==> src/rtl/hazard_controller.sv <==
// Load-use / redirect / memory-wait sequencer for the 5-stage RV32 pipe.
// Define HAZARD_PERF_CNT_EN to add the stall_cycles / flush_events counters.
module hazard_controller #(
  parameter int LOAD_USE_BUBBLES = 1,
  parameter int MEM_TIMEOUT      = 255
) (
  input  logic       clk,
  input  logic       reset,
  input  logic [4:0] id_rs1,
  input  logic [4:0] id_rs2,
  input  logic       id_uses_rs2,
  input  logic [4:0] ex_rd,
  input  logic [3:0] ex_MemRead,
  input  logic       ex_redirect,
  input  logic       mem_access,
  input  logic       mem_ready,
  output logic       PC_write,
  output logic       IF_ID_write,
  output logic       IF_ID_flush,
  output logic       ID_EX_flush,
  output logic       pipe_freeze,
  output logic       control_MUX_select,
  output logic       mem_error
`ifdef HAZARD_PERF_CNT_EN
  ,
  output logic [31:0] stall_cycles,
  output logic [31:0] flush_events
`endif
);

  localparam logic [1:0] RUN      = 2'd0;
  localparam logic [1:0] LU_STALL = 2'd1;
  localparam logic [1:0] MEM_WAIT = 2'd2;

  localparam logic [2:0] LU_INIT = 3'(LOAD_USE_BUBBLES - 1);
  localparam logic [7:0] TMO     = 8'(MEM_TIMEOUT);

  logic [1:0] state_q, state_d;
  logic [2:0] lu_cnt_q, lu_cnt_d;
  logic [7:0] wait_cnt_q, wait_cnt_d;
  logic       mem_error_q, mem_error_d;
  logic       luh, mw, stall;

  assign luh = (ex_MemRead != 4'd0) && (ex_rd != 5'd0) &&
               ((ex_rd == id_rs1) || (id_uses_rs2 && (ex_rd == id_rs2)));
  assign mw  = mem_access && !mem_ready;

  always_comb begin
    PC_write           = 1'b1;
    IF_ID_write        = 1'b1;
    IF_ID_flush        = 1'b0;
    ID_EX_flush        = 1'b0;
    pipe_freeze        = 1'b0;
    control_MUX_select = 1'b0;
    stall              = 1'b0;
    state_d            = state_q;
    lu_cnt_d           = lu_cnt_q;
    wait_cnt_d         = wait_cnt_q;
    mem_error_d        = mem_error_q;
    if (mw) begin
      // Freeze takes priority; lu_cnt is left untouched so a stall resumes.
      pipe_freeze = 1'b1;
      PC_write    = 1'b0;
      IF_ID_write = 1'b0;
      state_d     = MEM_WAIT;
      wait_cnt_d  = (wait_cnt_q == 8'hFF) ? wait_cnt_q : wait_cnt_q + 8'd1;
      if (wait_cnt_d >= TMO) mem_error_d = 1'b1;
    end else begin
      wait_cnt_d = 8'd0;
      if (ex_redirect) begin
        IF_ID_flush = 1'b1;
        ID_EX_flush = 1'b1;
        lu_cnt_d    = 3'd0;
        state_d     = RUN;
      end else if (state_q == LU_STALL) begin
        stall    = 1'b1;
        lu_cnt_d = (lu_cnt_q != 3'd0) ? lu_cnt_q - 3'd1 : 3'd0;
        if (lu_cnt_q <= 3'd1) state_d = RUN;
      end else if (state_q == MEM_WAIT && lu_cnt_q != 3'd0) begin
        // Resuming an interrupted load-use stall: keep the consumer held.
        stall   = 1'b1;
        state_d = LU_STALL;
      end else if (luh) begin
        stall = 1'b1;
        if (LOAD_USE_BUBBLES > 1) begin
          lu_cnt_d = LU_INIT;
          state_d  = LU_STALL;
        end else begin
          state_d = RUN;
        end
      end else begin
        state_d = RUN;
      end
    end
    if (stall) begin
      PC_write           = 1'b0;
      IF_ID_write        = 1'b0;
      control_MUX_select = 1'b1;
    end
  end

  always_ff @(posedge clk or posedge reset) begin
    if (reset) begin
      state_q     <= RUN;
      lu_cnt_q    <= 3'd0;
      wait_cnt_q  <= 8'd0;
      mem_error_q <= 1'b0;
    end else begin
      state_q     <= state_d;
      lu_cnt_q    <= lu_cnt_d;
      wait_cnt_q  <= wait_cnt_d;
      mem_error_q <= mem_error_d;
    end
  end

  assign mem_error = mem_error_q;

`ifdef HAZARD_PERF_CNT_EN
  logic [31:0] stall_cycles_q, flush_events_q;

  always_ff @(posedge clk or posedge reset) begin
    if (reset) begin
      stall_cycles_q <= 32'd0;
      flush_events_q <= 32'd0;
    end else begin
      if (!PC_write)   stall_cycles_q <= stall_cycles_q + 32'd1;
      if (IF_ID_flush) flush_events_q <= flush_events_q + 32'd1;
    end
  end

  assign stall_cycles = stall_cycles_q;
  assign flush_events = flush_events_q;
`endif

endmodule

==> config.mk <==
export PLATFORM = asap7
export DESIGN_NAME = hazard_controller
export DESIGN_NICKNAME = d
export VERILOG_FILES = /design/src/rtl/hazard_controller.sv
export SDC_FILE = /design/constraint.sdc
export NUM_CORES = 1
export LEC_CHECK = 0
export ABC_AREA = 1
export BUFFER_PORTS_ARGS = -buffer_cell BUFx2_ASAP7_75t_R
export CAP_MARGIN = 20
export CORE_MARGIN = 2
export CORE_UTILIZATION = 45
export CORNER = WC
export DETAILED_ROUTE_END_ITERATION = 16
export PLACE_DENSITY = 0.73
export SKIP_LAST_GASP = 1
export SYNTH_ARGS = -nofsm -noshare
export SYNTH_HDL_FRONTEND = slang
export SYNTH_SLANG_ARGS = --single-unit
==> constraint.sdc <==
# times in ps, capacitances in fF
create_clock -name clk -period 385 [get_ports clk]
set_input_delay 77 -clock clk [delete_from_list [all_inputs] [get_ports clk]]
set_output_delay 77 -clock clk [all_outputs]
set_load 2 [all_outputs]
* Yosys cells after proc, flatten, opt, wreduce, memory -nomap -nowiden
Index checks and enable logic that the tools add are counted.
** Storage, ports and cells
- Input port bits :: 25
- Bits in registers :: 14
- Output and inout port bits :: 7
- Logic and storage cells :: 49
** Operators by class
- Bitwise operators :: 1
- Mux-type cells :: 21
- Reduce and logical (&&, ||, !) cells :: 13
- Order comparisons :: 2
- $add $sub $neg :: 2
- Eq/ne operators :: 6
** Operators with widths (number)
- 2-to-1 mux 8 bit :: 2
- 2-to-1 mux 1 bit :: 12
- equality test 5 bit :: 2
- 2-to-1 mux 3 bit :: 3
- adder 8 x 1 -> 8 bit (second input constant) :: 1
- equality test 8 bit (second input constant) :: 1
- greater-or-equal comparator 8 bit (second input constant) :: 1
- 2-to-1 mux 2 bit :: 4
- logical AND 1 bit :: 5
- nonzero test 5 bit :: 1
- != test 4 x 3 -> 1 bit (second input constant) :: 1
- AND reduction 2 bit :: 2
- nonzero test 4 bit :: 1
- <= comparator 3 x 1 -> 1 bit (second input constant) :: 1
- nonzero test 3 bit :: 1
- subtractor 3 x 1 -> 3 bit (second input constant) :: 1
- equality test 2 x 1 -> 1 bit (second input constant) :: 1
- equality test 2 bit (second input constant) :: 1
- nonzero test 2 bit :: 1
- logical NOT 1 bit :: 1
- logical OR 1 bit :: 1
- inverter 1 bit :: 1

* Longest topological paths before layout
Gate-level depths: netlist of the first run.
- Depth in word-level cells :: 10
- Mapped depth :: 8
- Mapped depth without buffers :: 7

* Least setup slack after synthesis of the first run
No wires, ideal clock.
- Path type :: register to output
- From :: register lu_cnt_q[1]
- To :: output port PC_write
- Arrival time :: 343.5 ps
- Data required time :: 308.0 ps
- Stages on the path, launching flop included :: 8
- Path buffers :: 1
- Slack :: -35.5 ps
- Cell sequence :: DFFASRHQNx1 > NAND2x1 > NOR2x1 > OR3x1 > AND2x2 > NAND2x1 > AOI21x1 > BUFx2
** Between the ends
- Cells in the longest elaborated chain, start to end :: 7
** Ends and longest elaborated chain
- start, declared :: line 39 : logic [2:0] lu_cnt_q, lu_cnt_d;
- start signal, assigned :: line 110 : lu_cnt_q <= lu_cnt_d;
- nonzero test 3 bit :: line 79 : end else if (state_q == MEM_WAIT && lu_cnt_q != 3'd0) begin
- logical AND 1 bit :: line 79
- 2-to-1 mux 1 bit :: line 79
- 2-to-1 mux 1 bit :: line 75 : end else if (state_q == LU_STALL) begin
- 2-to-1 mux 1 bit :: line 70 : if (ex_redirect) begin
- 2-to-1 mux 1 bit :: line 60 : if (mw) begin
- 2-to-1 mux 1 bit
- end, declared :: line 17 : output logic PC_write,
No other way between the ends.

* Worst setup path after layout of the first run
- From :: register lu_cnt_q[2]
- To :: output port IF_ID_write
** Between the ends
- Cells in the longest elaborated chain, start to end :: 7
** Ends and longest elaborated chain
- nonzero test 3 bit :: line 79
- logical AND 1 bit :: line 79
- 2-to-1 mux 1 bit :: line 79
- 2-to-1 mux 1 bit :: line 75
- 2-to-1 mux 1 bit :: line 70
- 2-to-1 mux 1 bit :: line 60
- 2-to-1 mux 1 bit :: line 95 : if (stall) begin
- end, declared :: line 18 : output logic IF_ID_write,
No other way between the ends.

==> results of run 1 <==
[sequential cells by signal, indices dropped and copies added (netlist names)]
name,cells
wait_cnt_q,8
state_q,2
mem_error,1
lu_cnt_q,3
[layer usage]
metal | routed length [um] | up-vias | global-route usage
M1 | - | 477 | -
M2 | 97 | 592 | 0.0670
M3 | 159 | 50 | 0.0862
M4 | 22 | 31 | 0.0204
M5 | 30 | 0 | 0.0207
M6 | 0 | 0 | 0
M7 | 0 | - | 0
[cell type report]
type                    instances  share of cell area
flip-flops and latches         14               0.250
well taps                      42              0.0576
multi-input cells              78               0.440
repair buffers                 44               0.154
clock buffers                   3              0.0103
inverters                      25              0.0597
tie cells                      14              0.0288
[worst max-delay path by stage]
stage / startpoint / end / slack [ps] / cells past startpoint
2_1_floorplan: lu_cnt_q[1]$_DFFE_PP0P_ / PC_write / -29 / 7
3_3_place_gp: ex_rd[0] / PC_write / -14 / 8
3_5_place_dp: ex_rd[0] / PC_write / -15 / 8
4_1_cts: lu_cnt_q[1]$_DFFE_PP0P_ / PC_write / -75 / 7
5_1_grt: lu_cnt_q[2]$_DFFE_PP0P_ / IF_ID_write / -90 / 7
6_report: lu_cnt_q[2]$_DFFE_PP0P_ / IF_ID_write / -72 / 7
[synthesized netlist by cell type, drive strengths merged, types with 2 or more instances]
library cell | n | share of area
DFFASRHQN | 14 | 0.33
AO21 | 2 | 0.011
AND2 | 7 | 0.038
XNOR2 | 5 | 0.050
XOR2 | 3 | 0.030
NOR2 | 11 | 0.071
NAND2 | 17 | 0.10
OA21 | 3 | 0.019
AOI211 | 3 | 0.033
NOR3 | 2 | 0.020
AOI22 | 3 | 0.027
BUF | 2 | 0.0090
NAND3 | 3 | 0.038
OR4 | 2 | 0.013
OAI21 | 5 | 0.036
AOI21 | 9 | 0.065
INV | 25 | 0.079
[per-stage QoR]
step | power, mW | hold WS (ps)
2_1_floorplan | 0.0325 | 77.5
3_3_place_gp | 0.0389 | 80.2
3_5_place_dp | 0.0391 | 85.3
4_1_cts | 0.0552 | 55.3
5_1_grt | 0.0572 | 53.4
6_report | 0.0548 | 55.5
[tightest hold or removal path, delay by kind of cell]
kind / cells / cell delay [ps]
AO/OA/AOI/OAI: 1 / 15
buffers and inverters: 1 / 20
AND/OR/NAND/NOR: 1 / 31
[kinds of logic after synthesis]
group,count (synthesis)
xor+xnor,8
flops,14
compound gates,26
buf+inv,27
other cells,1
simple gates,44
[report_power, final]
group          internal (mW)  total (mW)  switching, mW
clock network        0.00627      0.0162        0.00997
logic                0.00825      0.0181        0.00968
registers             0.0200      0.0204       0.000372
total                 0.0345      0.0548         0.0200
[what timing repair did]
action,in CTS,in global routing
gates resized for setup,3,0
setup buffers,1,1
pin swaps,2,1
hold buffers,0,0
endpoints found under the setup margin,3,3
==> summary.txt, run 1 <==
STA
  • RSZ-0062 raised after global routing: true
  • Slew @ Worst Pin: 186 ps
  • Final min period: 457 ps
  • Final Max Slew Viols: 0
  • Setup ws final: -71.6 ps
  • Max Freq: 2.19 GHz
  • TNS Setup: -189 ps
  • Period utilization: 1.19
  • Max-slew headroom: 0.418
  • Final setup fails: 3
  • Fin Clk Skew: 3.85 ps
  • Final-report hold violation count: 0

Worst setup path
  • CP required: 308 ps
  • Worst path top cell family by delay: simple AND/OR/NAND/NOR gates
  • CP most frequent cell: NAND2x1
  • Critical path launch point type: register
  • Crit path kind: reg2out
  • Worst path slowest cell: DFFASRHQNx1
  • Crit path cell chain: NAND2x1 > NOR2x1 > OR3x1 > AND2x2 > NAND2x1 > AOI21x1 > BUFx3
  • Reg2Reg Depth: 7
  • Buffers plus inverters on the worst setup path: 1
  • Reg2Reg Setup Slack: 32 ps
  • Max stage delay on crit path: 102 ps
  • FF-to-FF End: mem_error$_DFFE_PP0P_
  • Critical Path AT: 380 ps
  • Worst Path Max Fanout: 2
  • CP endpoint kind: output pin
  • Worst r2r src: wait_cnt_q[0]$_DFF_PP0_

Layout
  • Share of cells above drive strength 1: 0.427
  • Synth-to-layout area growth: 31.9%
  • Most common library cell in the layout ignoring fill and taps: BUFx2
  • Multi-input gate area: 9.35 um2
  • Antenna Cells: 0
  • Register area: 5.31 um2
  • Fin area: 21.3 um2
  • Filler cell count: 177
  • Most frequent cells in the layout: BUFx2, INVx1, NAND2x1, DFFASRHQNx1, TIEHIx1
  • Final Net Count: 205
  • Post-layout util: 0.637
  • Non-Filler Instances: 220

Yosys
  • Compound-Gate Fraction of Synth Area: 0.200
  • Sequential area share after synthesis: 0.329
  • Ys Warns: 1
  • Post-Syn Instances: 120
  • Ys async rst share: 1.00
  • Simple-gate share of the synthesized area: 0.300
  • Syn avg cell area: 0.134 um2
  • Post-Syn Area: 16.1 um2
  • Number of synthesized register bits: 14
  • Adder-Cell Fraction of Synth Area: 0
  • Main synth FF type: DFFASRHQNx1
  • Combinational family with the most area after synthesis: simple AND/OR/NAND/NOR gates
  • Synth unique cells: 27
  • Xor and xnor area share after synthesis: 0.0796

Floorplan
  • Die area: 99.7 um2
  • Row count: 21
  • Overall die width: 9.98 um
  • Core area: 33.4 um2
  • Ports: 32
  • Die Ht: 9.98 um
  • Initial Util: 0.483

Clocking
  • Max H-tree Level: 1
  • Clock tree buffer depth: 2
  • Root Buffer: BUFx2
  • Clock Sinks: 14
  • Clk slew on worst S/H paths: 36 ps
  • Number of CTS-inserted buffers: 3
  • CTS tree: done
  • Worst-Skew Late Latency: 61 ps

Placement
  • Gpl congestion: 0.517
  • Placed Instances: 215
  • Post-DP HPWL: 279 um
  • Port Buffers: 31
  • Dpl ws: -15.1 ps
  • Cell area after placement: 20.8 um2

Drt
  • Routed wire length: 309 um
  • Antenna-violating nets left: 0
  • Initial DRC count: 25
  • Drt drc: 0
  • Via count: 1150
  • Vias per cell: 5.23
  • DR pass1 iterations: 2
  • DR WL/cell: 1.40 um

Status
  • Violated checks: negative setup slack
  • Status: complete, but fails checks

Power
  • VDD IR max: 1.80 mV
  • PwrDens: 2580 mW/mm2
  • Leak pwr: 215 nW

GRT
  • Pin count of the biggest net entering global routing: 15
  • First-pass GRT wire length: 511 um
  • Total gr overflow: 0
  • Total track usage: 0.0399
  • Number of global-route vias before repair: 1152

Hold path
  • Hold Path Class: in2reg
  • Worst hold path stage count: 3
  • WHS Endpoint: lu_cnt_q[2]$_DFFE_PP0P_
  • Worst hold start: ex_redirect

Job
  • MaxCap Viol Count: 0
Note: power is estimated with default switching activity, not from simulation.
==> run 2: changes to the inputs <==
==> constraint.sdc (replaced) <==
# times in ps, capacitances in fF
create_clock -name clk -period 380 [get_ports clk]
set_input_delay 76 -clock clk [delete_from_list [all_inputs] [get_ports clk]]
set_output_delay 76 -clock clk [all_outputs]
set_load 2 [all_outputs]
==> run 2 against run 1 <==
Net effect: the run still ends with negative setup slack unresolved; final cell count increased by 1.4%; first-iteration DRC count decreased by 64%; clock power increased by 49%; clock-buffer cell count increased by 1; die area unchanged; total power increased by 16%; global-route usage about the same; sequential power about the same; critical path depth unchanged; combinational power increased by 2%; worst hold slack got worse by 4.8 ps; critical endpoint is now PC_write; largest cell class unchanged; largest power group is now the clock network.
==> summary.txt, run 2 (synthesized netlist as in run 1, its figures left out) <==
Layout
  • Antenna Cells: 0 (unchanged)
  • Final Net Count: 207 (+0.98%)
  • Multi-input gate area: 9.35 um2 (unchanged)
  • Largest registers: wait_cnt_q x8, lu_cnt_q x3, state_q x2
  • Synth-to-layout area growth: 33.9%
  • Filler cell count: 175 (-1.1%)
  • Max FFs per register: 8 (unchanged)
  • Most common library cell in the layout ignoring fill and taps: BUFx2
  • Biggest register: wait_cnt_q
  • Share of cells above drive strength 1: 0.436 (+0.00950)
  • Most frequent cells in the layout: BUFx2, INVx1, NAND2x1, DFFASRHQNx1, TIEHIx1
  • Register area: 5.31 um2 (unchanged)
  • Non-Filler Instances: 223 (+1.4%)
  • Fin area: 21.6 um2 (+1.5%)

STA
  • Slew @ Worst Pin: 185 ps (-1.11 ps)
  • Max Freq: 2.18 GHz
  • Final-report hold violation count: 0 (unchanged)
  • Final min period: 459 ps
  • Period utilization: 1.21
  • Hold_ws: 50.6 ps (-4.84 ps)
  • Final Max Slew Viols: 0 (unchanged)
  • Fin Clk Skew: 5.11 ps (+1.26 ps)
  • RSZ-0062 raised after global routing: true
  • TNS Setup: -211 ps (-22.4 ps)
  • Max-slew headroom: 0.421 (+0.00347)
  • Setup ws final: -79.4 ps (-7.76 ps)
  • Final setup fails: 3 (unchanged)

Worst setup path
  • Crit path cell chain: NAND2x1 > NOR2x1 > OR3x1 > AND2x2 > NAND2x1 > AOI21x1 > BUFx3
  • CP endpoint kind: output pin
  • Worst path top cell family by delay: simple AND/OR/NAND/NOR gates
  • Crit path launch: lu_cnt_q[1]$_DFFE_PP0P_
  • Reg2Reg Depth: 7 (unchanged)
  • CP required: 304 ps (-4 ps)
  • Crit path kind: reg2out
  • Critical Path AT: 383 ps (+4 ps)
  • Max stage delay on crit path: 103 ps (about the same)
  • Worst r2r src: wait_cnt_q[0]$_DFF_PP0_
  • FF-to-FF End: mem_error$_DFFE_PP0P_
  • WP depth: 7 (unchanged)
  • Setup crit end: PC_write
  • Critical path launch point type: register
  • Worst Path Max Fanout: 2 (unchanged)
  • Reg2Reg Setup Slack: 34 ps (about the same)
  • CP most frequent cell: NAND2x1
  • Worst path slowest cell: DFFASRHQNx1
  • Buffers plus inverters on the worst setup path: 1 (unchanged)

Clocking
  • Hold Buf Count CTS: 0 (unchanged)
  • Clock tree buffer depth: 2 (unchanged)
  • Root Buffer: BUFx2
  • CTS tree: done
  • Number of CTS-inserted buffers: 3 (unchanged)
  • Max H-tree Level: 1 (unchanged)
  • Clk slew on worst S/H paths: 40 ps (+4 ps)
  • Worst-Skew Late Latency: 63 ps (+2 ps)
  • Clock Sinks: 14 (unchanged)

Drt
  • Antenna-violating nets left: 0 (unchanged)
  • Initial DRC count: 9 (-64%)
  • DR pass1 iterations: 2 (unchanged)
  • Vias per cell: 5.35 (+2.3%)
  • Via count: 1193 (+3.7%)
  • Drt drc: 0 (unchanged)
  • Routed wire length: 302 um (-2.3%)
  • DR WL/cell: 1.35 um (-3.6%)

Floorplan
  • Initial Util: 0.483 (unchanged)
  • Overall die width: 9.98 um (unchanged)
  • Ports: 32 (unchanged)
  • Row count: 21 (unchanged)
  • Die Ht: 9.98 um (unchanged)
  • Core area: 33.4 um2 (unchanged)
  • Die area: 99.7 um2 (unchanged)

Job
  • MaxCap Viol Count: 0 (unchanged)

Power
  • PnR Total Power: 63.3 uW (+16%)
  • Leak pwr: 221 nW (+2.7%)
  • PwrDens: 2930 mW/mm2 (+14%)
  • VDD IR max: 1.96 mV (+9.1%)

Placement
  • Placed Instances: 216 (+0.47%)
  • Gpl congestion: 0.516 (-0.17%)
  • Post-DP HPWL: 268 um (-4.0%)
  • Cell area after placement: 20.9 um2 (+0.35%)
  • Port Buffers: 31 (unchanged)

GRT
  • Pin count of the biggest net entering global routing: 15 (unchanged)
  • Number of global-route vias before repair: 1161 (+0.78%)
  • Total gr overflow: 0 (unchanged)
  • First-pass GRT wire length: 508 um (-0.59%)
  • Total track usage: 0.0396 (-0.000271)

Hold path
  • Hold Path Class: in2async

Status
  • Status: complete, but fails checks
  • Violated checks: negative setup slack
run 2: power breakdown:
part | internal (mW) | total [mW] | switching [mW]
logic | 0.00845 | 0.0185 | 0.00982
clock network | 0.0132 | 0.0242 | 0.0110
registers | 0.0203 | 0.0207 | 0.000372
run 2: repair_timing:
action	CTS	global route
resized for setup	3	0
pin swaps	2	0
setup buffers	1	2
setup endpoints to repair	3	3
gates cloned	0	0
run 2: per-stage QoR:
| stage | worst slack [ps] | utilization |
|---|---|---|
| 5_1_grt | -95.2 | 0.647 |
| 3_5_place_dp | -18.3 | 0.627 |
| 2_1_floorplan | -33.2 | - |
| 3_3_place_gp | -14.6 | 0.627 |
| 6_report | -79.4 | 0.647 |
| 4_1_cts | -80.1 | 0.642 |
run 2: cell type report:
class,count,area share
tie cells,14,0.0284
clock buffers,4,0.0182
inverters,25,0.0588
multi-input cells,78,0.433
well taps,42,0.0568
flip-flops and latches,14,0.246
repair buffers,46,0.159
run 2: worst min path at each step:
stage	slack (ps)	to	start	depth (start not counted)
2_1_floorplan	77	mem_error$_DFFE_PP0P_	mem_error$_DFFE_PP0P_	1
3_3_place_gp	80	mem_error$_DFFE_PP0P_	mem_error$_DFFE_PP0P_	1
3_5_place_dp	81	mem_error$_DFFE_PP0P_	mem_error$_DFFE_PP0P_	1
4_1_cts	51	wait_cnt_q[5]$_DFF_PP0_	reset	2
5_1_grt	52	wait_cnt_q[5]$_DFF_PP0_	reset	2
6_report	51	wait_cnt_q[5]$_DFF_PP0_	reset	2
run 2: metal layers:
metal / wire length, um / up-vias / track usage
M7: 0 / - / 0
M6: 0 / 0 / 0
M5: 30 / 0 / 0.0219
M4: 26 / 31 / 0.0228
M3: 152 / 59 / 0.0834
M2: 92 / 621 / 0.0657
M1: - / 482 / -
==> run 3: changes to the inputs <==
--- a/config.mk
+++ b/config.mk
@@ -9,10 +9,9 @@
 export BUFFER_PORTS_ARGS = -buffer_cell BUFx2_ASAP7_75t_R
 export CAP_MARGIN = 20
 export CORE_MARGIN = 2
-export CORE_UTILIZATION = 45
+export CORE_UTILIZATION = 35
 export CORNER = WC
 export DETAILED_ROUTE_END_ITERATION = 16
-export PLACE_DENSITY = 0.73
 export SKIP_LAST_GASP = 1
 export SYNTH_ARGS = -nofsm -noshare
 export SYNTH_HDL_FRONTEND = slang
==> run 3 against run 2 <==
Net effect: the run still ends with negative setup slack unresolved; first-iteration DRC count shrank 22%; critical path depth unchanged; utilization fell by 15 points; largest cell class unchanged; sequential share of layout area unchanged; highest routed layer unchanged; critical path type unchanged; largest power group unchanged; worst hold slack better by 0.15 ps; total power rose by 0.52%; sequential power about the same; combinational power is essentially flat.
==> summary.txt, run 3 (synthesized netlist as in run 1, its figures left out) <==
Worst setup path
  • Critical path launch point type: register
  • Crit path kind: reg2out
  • Reg2Reg Setup Slack: 30 ps (-3 ps)
  • CP endpoint kind: output pin
  • Worst Path Max Fanout: 2 (unchanged)
  • FF-to-FF End: wait_cnt_q[1]$_DFF_PP0_
  • CP required: 304 ps (about the same)
  • Reg2Reg Depth: 5 (-2)
  • Worst r2r src: wait_cnt_q[0]$_DFF_PP0_
  • Critical Path AT: 386 ps (+3 ps)

GRT
  • First-pass GRT wire length: 509 um (+0.20%)
  • Total gr overflow: 0 (unchanged)
  • Number of global-route vias before repair: 1160 (-0.086%)
  • Pin count of the biggest net entering global routing: 15 (unchanged)
  • Total track usage: 0.0345 (-0.00509)

Floorplan
  • Row count: 24 (+14%)
  • Die area: 116 um2 (+17%)
  • Initial Util: 0.371 (-0.111)
  • Overall die width: 10.8 um (+8.0%)
  • Ports: 32 (unchanged)
  • Core area: 43.4 um2 (+30%)
  • Die Ht: 10.8 um (+8.0%)

Drt
  • Drt drc: 0 (unchanged)
  • DR WL/cell: 1.36 um (+0.19%)
  • Vias per cell: 5.00 (-6.5%)
  • Initial DRC count: 7 (-2)
  • Antenna-violating nets left: 0 (unchanged)
  • DR pass1 iterations: 2 (unchanged)
  • Routed wire length: 308 um (+2.0%)
  • Via count: 1135 (-4.9%)

Layout
  • Biggest register: wait_cnt_q
  • Register area: 5.31 um2 (unchanged)
  • Post-layout util: 0.497 (-0.149)
  • Non-Filler Instances: 227 (+1.8%)
  • Share of cells above drive strength 1: 0.430 (-0.00630)
  • Final Net Count: 205 (-0.97%)
  • Fin area: 21.6 um2 (unchanged)
  • Synth-to-layout area growth: 33.9% (unchanged)
  • Antenna Cells: 0 (unchanged)
  • Max FFs per register: 8 (unchanged)
  • Most common library cell in the layout ignoring fill and taps: BUFx2
  • Filler cell count: 240 (+37%)
  • Multi-input gate area: 9.35 um2 (unchanged)
  • Most frequent cells in the layout: BUFx2, INVx1, NAND2x1, DFFASRHQNx1, TIEHIx1
  • Largest registers: wait_cnt_q x8, lu_cnt_q x3, state_q x2

Clocking
  • Number of CTS-inserted buffers: 3 (unchanged)
  • Worst-Skew Late Latency: 64 ps (about the same)
  • Clock Sinks: 14 (unchanged)
  • Hold Buf Count CTS: 0 (unchanged)
  • CTS tree: done
  • Max H-tree Level: 1 (unchanged)
  • Root Buffer: BUFx2
  • Clock tree buffer depth: 2 (unchanged)
  • Clk slew on worst S/H paths: 43 ps (+2 ps)

Placement
  • Dpl ws: -32.1 ps (-13.8 ps)
  • Placed Instances: 219 (+1.4%)
  • Post-DP HPWL: 277 um (+3.4%)
  • Cell area after placement: 20.8 um2 (-0.35%)
  • Port Buffers: 31 (unchanged)
  • Gpl congestion: 0.507 (-1.8%)

Hold path
  • Hold Path Class: in2async

STA
  • Final-report hold violation count: 0 (unchanged)
  • Fin Clk Skew: 5.87 ps (+0.765 ps)
  • Period utilization: 1.22 (+0.00739)
  • Final setup fails: 3 (unchanged)
  • Final min period: 462 ps (+2.81 ps)
  • Final Max Slew Viols: 0 (unchanged)
  • RSZ-0062 raised after global routing: true
  • Max-slew headroom: 0.410 (-0.0115)
  • Max Freq: 2.16 GHz (-0.61%)
  • Slew @ Worst Pin: 189 ps (+3.67 ps)
  • Hold_ws: 50.8 ps (+0.150 ps)
  • Setup ws final: -82.2 ps (-2.81 ps)
  • TNS Setup: -220 ps (-8.27 ps)

Power
  • PnR Total Power: 63.7 uW (+0.52%)
  • Leak pwr: 217 nW (-1.8%)
  • VDD IR max: 0.782 mV (-60%)
  • PwrDens: 2950 mW/mm2 (+0.52%)

Job
  • MaxCap Viol Count: 0 (unchanged)

Status
  • Violated checks: negative setup slack
  • Status: complete, but fails checks
## run 3: routing by layer
| layer | vias to the layer above | wire, um | track usage |
|---|---|---|---|
| M7 | - | 0 | 0 |
| M6 | 0 | 0 | 0 |
| M5 | 0 | 14 | 0.0160 |
| M4 | 11 | 39 | 0.0280 |
| M3 | 42 | 141 | 0.0657 |
| M2 | 604 | 113 | 0.0604 |
| M1 | 478 | - | - |
## run 3: how the worst max path moves through the flow
| stage | start | end | cells after the start |
|---|---|---|---|
| after floorplan | lu_cnt_q[1]$_DFFE_PP0P_ | PC_write | 7 |
| after global placement | lu_cnt_q[2]$_DFFE_PP0P_ | PC_write | 7 |
| after detailed placement | lu_cnt_q[2]$_DFFE_PP0P_ | PC_write | 7 |
| after CTS | lu_cnt_q[1]$_DFFE_PP0P_ | PC_write | 7 |
| after global routing | lu_cnt_q[2]$_DFFE_PP0P_ | PC_write | 7 |
| final | lu_cnt_q[2]$_DFFE_PP0P_ | PC_write | 7 |
## run 3: layout make-up
type                       count  area share
multi-input combinational     78       0.433
sequential                    14       0.246
timing repair buffer          44       0.151
tap                           48      0.0649
inverter                      25      0.0588
tie                           14      0.0284
clock buffer                   4      0.0182
## run 3: what timing repair did
action / 4_1_cts / 5_1_grt
endpoints found under the setup margin: 3 / 3
setup buffers: 2 / 2
pin swaps: 3 / 3
gates cloned: 0 / 0
resized for setup: 3 / 0
## run 3: critical path: stages (launching register included)
cell and delay [ps]:
DFFASRHQNx1 103, NAND2x1 37, NOR2x1 20, OR3x1 49, AND2x2 38, NAND2x1 19, AOI21x1 19, BUFx3 38
## run 3: report_power, final
group	switching [mW]	internal (mW)	total [mW]
clock	0.0114	0.0132	0.0246
sequential	0.000372	0.0202	0.0206
combinational	0.00984	0.00836	0.0184
total	0.0216	0.0418	0.0637
